**src/rtl/conv_seq_ctrl.sv**
```systemverilog
// Job sequencer: walks image -> filters 0..F-1 for N images and answers write-block address requests.
// Latency: rd_init/wr_prim strobes 1 cycle after the triggering event; backpressure: none, pulse-driven handshake.
module conv_seq_ctrl #(
    parameter int ADDR_W     = 28,
    parameter int WORD_LEN   = 32,
    parameter int MAX_FLT    = 64,
    parameter int MAX_IMG    = 16,
    parameter int IMG_COLS   = 64,
    parameter int IMG_BASE   = 0,
    parameter int IMG_STRIDE = 4096,
    parameter int FLT_STRIDE = 9,
    parameter int OUT_BASE   = 0,
    localparam int FW = $clog2(MAX_FLT),
    localparam int IW = $clog2(MAX_IMG),
    localparam int ES = 32 / WORD_LEN
) (
    input  logic              clk,
    input  logic              rst,
    input  logic              start,
    input  logic              abort,
    input  logic [ADDR_W-1:0] cfg_flt_base,
    input  logic [FW:0]       cfg_flt_num,
    input  logic [IW:0]       cfg_img_num,
    output logic [ADDR_W-1:0] rd_init_addr,
    output logic              rd_init_en,
    input  logic              rd_end,
    input  logic              pt_en,
    input  logic [5:0]        ptr,
    input  logic [5:0]        ptc,
    input  logic              wr_addr_rq,
    output logic [ADDR_W-1:0] wr_prim_addr,
    output logic              wr_prim_en,
    output logic [FW+ES-1:0]  wr_bias,
    output logic              busy,
    output logic [FW-1:0]     flt_idx,
    output logic [IW-1:0]     img_idx,
    output logic              conv_end
);
    localparam int EW = ADDR_W + 8;
    localparam logic [EW-1:0] IMG_BASE_E   = EW'(IMG_BASE);
    localparam logic [EW-1:0] IMG_STRIDE_E = EW'(IMG_STRIDE);
    localparam logic [EW-1:0] FLT_STRIDE_E = EW'(FLT_STRIDE);
    localparam logic [EW-1:0] OUT_BASE_E   = EW'(OUT_BASE);
    localparam logic [EW-1:0] IMG_COLS_E   = EW'(IMG_COLS);
    localparam logic [EW-1:0] IMG_PIX_E    = EW'(IMG_COLS * 64);
    localparam logic [EW-1:0] ES_E         = EW'(ES);

    typedef enum logic [1:0] {IDLE, RD_IMG, RD_FLT, DONE} state_t;

    state_t            state, state_nxt;
    logic [ADDR_W-1:0] flt_base_l;
    logic [FW:0]       flt_num_l;
    logic [IW:0]       img_num_l;
    logic [5:0]        ptr_l, ptc_l;

    logic [FW-1:0]     flt_idx_nxt;
    logic [IW-1:0]     img_idx_nxt;
    logic              rd_en_nxt;
    logic [ADDR_W-1:0] rd_addr_nxt;
    logic              load_cfg;

    logic [FW:0]       flt_inc;
    logic [IW:0]       img_inc;
    logic              last_flt, last_img, wr_active;
    logic [EW-1:0]     flt_addr_cur, flt_addr_inc, img_addr_inc, pix_e, wr_addr_e;

    assign flt_inc      = {1'b0, flt_idx} + (FW+1)'(1);
    assign img_inc      = {1'b0, img_idx} + (IW+1)'(1);
    assign last_flt     = (flt_inc == flt_num_l);
    assign last_img     = (img_inc == img_num_l);
    assign flt_addr_cur = EW'(flt_base_l) + EW'(flt_idx) * FLT_STRIDE_E;
    assign flt_addr_inc = EW'(flt_base_l) + EW'(flt_inc) * FLT_STRIDE_E;
    assign img_addr_inc = IMG_BASE_E + EW'(img_inc) * IMG_STRIDE_E;
    // Each pixel owns flt_num_l*ES words; the whole product wraps at ADDR_W.
    assign pix_e        = EW'(img_idx) * IMG_PIX_E + EW'(ptr_l) * IMG_COLS_E + EW'(ptc_l);
    assign wr_addr_e    = OUT_BASE_E + pix_e * EW'(flt_num_l) * ES_E;
    assign wr_active    = (state == RD_IMG) || (state == RD_FLT);
    assign busy         = (state != IDLE);
    assign conv_end     = (state == DONE);

    always_ff @(posedge clk) begin
        if (rst) state <= IDLE;
        else     state <= state_nxt;
    end

    always_comb begin
        state_nxt   = state;
        flt_idx_nxt = flt_idx;
        img_idx_nxt = img_idx;
        rd_en_nxt   = 1'b0;
        rd_addr_nxt = rd_init_addr;
        load_cfg    = 1'b0;
        case (state)
            IDLE: begin
                if (start) begin
                    load_cfg    = 1'b1;
                    flt_idx_nxt = '0;
                    img_idx_nxt = '0;
                    rd_en_nxt   = 1'b1;
                    rd_addr_nxt = ADDR_W'(IMG_BASE);
                    state_nxt   = RD_IMG;
                end
            end
            RD_IMG: begin
                if (abort) begin
                    state_nxt = IDLE;
                end else if (rd_end) begin
                    rd_en_nxt   = 1'b1;
                    rd_addr_nxt = flt_addr_cur[ADDR_W-1:0];
                    state_nxt   = RD_FLT;
                end
            end
            RD_FLT: begin
                if (abort) begin
                    state_nxt = IDLE;
                end else if (rd_end) begin
                    if (!last_flt) begin
                        flt_idx_nxt = flt_inc[FW-1:0];
                        rd_en_nxt   = 1'b1;
                        rd_addr_nxt = flt_addr_inc[ADDR_W-1:0];
                    end else if (!last_img) begin
                        flt_idx_nxt = '0;
                        img_idx_nxt = img_inc[IW-1:0];
                        rd_en_nxt   = 1'b1;
                        rd_addr_nxt = img_addr_inc[ADDR_W-1:0];
                        state_nxt   = RD_IMG;
                    end else begin
                        state_nxt = DONE;
                    end
                end
            end
            DONE:    state_nxt = IDLE;
            default: state_nxt = IDLE;
        endcase
    end

    always_ff @(posedge clk) begin
        if (rst) begin
            flt_idx      <= '0;
            img_idx      <= '0;
            rd_init_en   <= 1'b0;
            rd_init_addr <= '0;
            flt_base_l   <= '0;
            flt_num_l    <= '0;
            img_num_l    <= '0;
            ptr_l        <= '0;
            ptc_l        <= '0;
            wr_prim_en   <= 1'b0;
            wr_prim_addr <= '0;
            wr_bias      <= '0;
        end else begin
            flt_idx      <= flt_idx_nxt;
            img_idx      <= img_idx_nxt;
            rd_init_en   <= rd_en_nxt;
            rd_init_addr <= rd_addr_nxt;
            if (load_cfg) begin
                flt_base_l <= cfg_flt_base;
                flt_num_l  <= (cfg_flt_num == '0) ? (FW+1)'(MAX_FLT) : cfg_flt_num;
                img_num_l  <= (cfg_img_num == '0) ? (IW+1)'(MAX_IMG) : cfg_img_num;
            end
            if (pt_en) begin
                ptr_l <= ptr;
                ptc_l <= ptc;
            end
            // Registered from current state, so same-cycle rd_end/pt_en updates are not yet visible.
            wr_prim_en <= wr_active && wr_addr_rq;
            if (wr_active && wr_addr_rq) begin
                wr_prim_addr <= wr_addr_e[ADDR_W-1:0];
                wr_bias      <= (FW+ES)'(flt_idx) * (FW+ES)'(ES);
            end
        end
    end
endmodule
```
**config.mk**
```make
export PLATFORM = asap7
export DESIGN_NAME = conv_seq_ctrl
export DESIGN_NICKNAME = d
export VERILOG_FILES = /design/src/rtl/conv_seq_ctrl.sv
export SDC_FILE = /design/constraint.sdc
export NUM_CORES = 1
export LEC_CHECK = 0
export BUFFER_PORTS_ARGS = -buffer_cell BUFx3_ASAP7_75t_R
export CORE_ASPECT_RATIO = 1.25
export CORE_MARGIN = 0.5
export CORE_UTILIZATION = 61
export CORNER = WC
export CTS_CLUSTER_DIAMETER = 5
export DETAILED_ROUTE_END_ITERATION = 10
export PLACE_DENSITY = 0.89
export SYNTH_ARGS = -nofsm -noshare
export SYNTH_HDL_FRONTEND = slang
export SYNTH_SLANG_ARGS = --single-unit
```
**constraint.sdc**
```tcl
# times in ps, capacitances in fF
create_clock -name clk -period 1592 [get_ports clk]
set_input_delay 318.4 -clock clk [delete_from_list [all_inputs] [get_ports clk]]
set_output_delay 318.4 -clock clk [all_outputs]
set_load 1 [all_outputs]
```
==> results by group <==
Outcome
  • Status: complete, no violations

Synth
  • Post-synthesis compound-gate area fraction: 0.193
  • Post-synthesis xor/xnor area fraction: 0.111
  • Post-synthesis adder-cell area fraction: 0.124
  • Primary FF master, synth: DFFHQNx1
  • Async S/R FF share, synth: 0
  • Simple-Gate Fraction of Synth Area: 0.207
  • Post-synthesis sequential area ratio: 0.220
  • Cell variety after synth: 45
  • FF+latch count, synth: 123
  • Largest family of logic cells by synthesized area: simple AND/OR/NAND/NOR gates
  • YS warnings: 1
  • Synthesized area: 163 um^2
  • Synth Instances: 1390
  • Syn Area/Cell: 0.117 um^2

Timing
  • Slew Limit Fails: 0
  • Post-Route Setup TNS: 0 ps
  • # setup viols final: 0
  • Setup Skew: 8.98 ps
  • Slew at the pin closest to its max-slew limit: 268 ps
  • RSZ-0062 raised after global routing: false
  • Fin Hold WS: 77.0 ps
  • Slew margin rel.: 0.163
  • Part of the cycle the worst path needs: 0.759
  • Highest clock rate: 827 MHz
  • Min cycle time layout: 1209 ps
  • Final Hold Vio Count: 0

Worst setup path
  • RR Endpoint: wr_prim_addr[21]
  • Cell family with most CP delay: adder cells
  • Crit Path Category: reg -> reg
  • R2R Path Start: flt_num_l[1]
  • Worst reg-to-reg setup slack: 383 ps
  • Slowest CP cell: FAx1
  • Worst Path Buf+Inv: 3
  • WP data arrival: 1309 ps
  • Max Fanout on Critical Path: 12
  • Crit start category: register
  • Most used cell, CP: FAx1
  • Worst-case reg-to-reg path depth: 17
  • Required time worst endpoint: 1692 ps
  • Max incr delay on CP: 186 ps
  • Sequence of cells on the critical path: BUFx2 -> OR2x2 -> FAx1 -> FAx1 -> INVx1 -> FAx1 -> INVx1 -> FAx1 -> AOI22x1 -> AO32x1 -> AO21x1 -> AO21x1 -> AND4x1 -> AO221x1 -> XNOR2x2 -> OA21x2 -> NOR2x1
  • Setup crit end kind: register

Cells and area
  • P&R area growth vs syn: 5.25%
  • Share of layout cells above drive strength 1: 0.387
  • Post-Layout Cell Count: 1512
  • Design Area, Final: 172 um^2
  • # diodes: 0
  • Fin nets: 1508

Floorplanning
  • Die Y: 19.3 um
  • Boundary Pins: 136
  • Core Area: 264 um^2
  • Die X: 15.6 um
  • Num rows: 67
  • Die area: 301 um^2
  • Starting Density: 0.618

Global route
  • All-Layer GR Usage: 0.122
  • Global-route wire length before repair: 4800 um
  • Number of global-route vias before repair: 10600
  • Grt total ovfl: 0
  • Pin count of the biggest net entering global routing: 63

Drt
  • Vias/cell: 7.20
  • Drt initial violations: 286
  • Final ANT Viol Nets: 0
  • DRC: 0
  • Vias: 10900
  • Total wire length: 2910 um
  • WL per Instance: 1.92 um
  • 1st-pass router iterations: 4

Hold path
  • Hold WC Path Type: reg -> reg
  • Hold EP: wr_prim_addr[13]
  • WHS Path Cells: 1
  • Hold path startpoint: wr_prim_addr[13]

Placement
  • Dpl cell area: 165 um^2
  • I/O Buffers: 129
  • Routability Congestion: 0.570
  • Hpwl dp: 2250 um
  • Dpl cells: 1480

CTS
  • Worst-Skew Late Latency: 127 ps
  • Hold Buf Count CTS: 0
  • Clock Pin Slew Worst Setup and Hold Paths: 24 ps
  • PostCTS Resize Cnt: 0
  • CTS sink count: 123
  • Htree depth: 4
  • TritonCTS clock tree: done
  • Postcts setup bufs: 0
  • CTS Buffer Depth: 2
  • Clk root buf: BUFx4
  • Total CTS buffers: 17

Power
  • Reported net switching power: 70.9 uW
  • Sequential Power Share: 0.360
  • Sw frac: 0.294
  • PwrDens: 1400 nW/um^2
  • Pint: 168 uW
  • Comb pwr share: 0.254
  • VDD IR max: 806 uV
  • Clock share of power: 0.386
  • Leakage: 2220 nW

Job
  • # Max-Cap Violations: 0
[state kept, by name, indices dropped and copies added (netlist names)]
register      count
wr_prim_addr     23
state             2
flt_num_l         7
flt_idx           6
wr_bias           6
rd_init_addr     28
img_num_l         5
ptc_l             6
flt_base_l       28
ptr_l             6
rd_init_en        1
wr_prim_en        1
img_idx           4
[worst register-to-register path: cells and delay by family, from the launching register on]
kind / cells / stage delay, ps
flops: 1 / 156
xor+xnor: 1 / 55
simple gates: 3 / 122
fa+ha+maj: 4 / 425
buf+inv: 3 / 159
compound gates: 6 / 267
[cells in the mapped netlist, types with 4 or more instances]
library cell | n | share of area
OA22x2 | 5 | 0.0045
BUFx2 | 181 | 0.081
AND3x1 | 16 | 0.0086
MAJx2 | 24 | 0.019
OAI22x1 | 7 | 0.0063
NAND2x1 | 96 | 0.052
AO32x1 | 6 | 0.0043
XOR2x2 | 31 | 0.030
NOR2x2 | 4 | 0.0036
OA21x2 | 57 | 0.036
AOI21x1 | 11 | 0.0079
XNOR2x1 | 7 | 0.0075
OR4x1 | 12 | 0.0075
NOR2x1 | 128 | 0.069
XNOR2x2 | 74 | 0.073
AO221x1 | 14 | 0.013
AOI221x1 | 4 | 0.0050
OR3x1 | 44 | 0.024
FAx1 | 84 | 0.11
OA211x2 | 91 | 0.065
OR2x2 | 38 | 0.020
AO21x1 | 44 | 0.024
OAI21x1 | 21 | 0.015
AND2x2 | 23 | 0.012
DFFHQNx1 | 123 | 0.22
BUFx6f | 4 | 0.0036
INVx1 | 206 | 0.055
BUFx3 | 5 | 0.0027
[power groups by stage]
| stage | logic, mW | clock network, mW | registers (mW) |
|---|---|---|---|
| floorplan | 0.0597 | 0 | 0.0842 |
| global placement | 0.0599 | 0 | 0.0888 |
| detailed placement | 0.0608 | 0 | 0.0889 |
| CTS | 0.0610 | 0.0936 | 0.0867 |
| global route | 0.0639 | 0.0963 | 0.0871 |
| finish | 0.0610 | 0.0930 | 0.0867 |
[worst max path at each step]
stage | cells after the start | end | start
floorplan | 19 | wr_prim_addr[20] | flt_num_l[6]
detailed placement | 17 | wr_prim_addr[21] | flt_num_l[1]
CTS | 17 | wr_prim_addr[21] | flt_num_l[1]
global placement | 17 | wr_prim_addr[21] | flt_num_l[1]
global route | 17 | wr_prim_addr[21] | flt_num_l[1]
finish | 17 | wr_prim_addr[21] | flt_num_l[1]
[routing by layer]
layer	GRT usage	vias up	wire (um)
M3	0.282	712	1630
M1	-	4127	-
M6	0	0	0
M5	0.0296	0	87
M4	0.0242	110	273
M2	0.248	5936	918
M7	0	-	0
[placed cells by master (no fill, tap or decap), types with 5 or more instances in the layout]
cell,n
AND2x2,23
XNOR2x1,7
OR4x1,12
AND3x1,16
MAJx2,24
XOR2x2,31
XNOR2x2,74
OA211x2,91
TIELOx1,6
OA21x2,57
FAx1,84
OR2x2,38
AO21x1,44
BUFx10,16
AO32x1,6
BUFx3,130
OAI22x1,7
INVx1,205
NOR2x1,128
OAI21x1,21
DFFHQNx1,123
AOI21x1,11
BUFx2,13
OA22x2,5
NAND2x1,96
AO221x1,14
OR3x1,44
[cell type report]
class	count	area (um^2)
tap	134	3.91
clock inverter	10	1.44
multi-input combinational	867	103
inverter	207	9.10
timing repair buffer	143	12.3
clock buffer	22	5.23
tie	6	0.262
fill	1256	92.1
sequential	123	35.9
[logic make-up after synthesis]
logic type	after synthesis
buffers and inverters	399
and+or+nand+nor	375
AOI/OAI and AO/OA	272
DFF	123
xor gates and xnor gates	112
adders and majority gates	108
other	1
[through the flow]
stage | power (mW) | setup slack (ps) | utilization
2_1_floorplan | 0.144 | 486 | -
3_3_place_gp | 0.149 | 423 | 0.625
3_5_place_dp | 0.150 | 393 | 0.625
4_1_cts | 0.241 | 384 | 0.651
5_1_grt | 0.247 | 340 | 0.651
6_report | 0.241 | 383 | 0.651
Power figures use the tool's default switching activity.
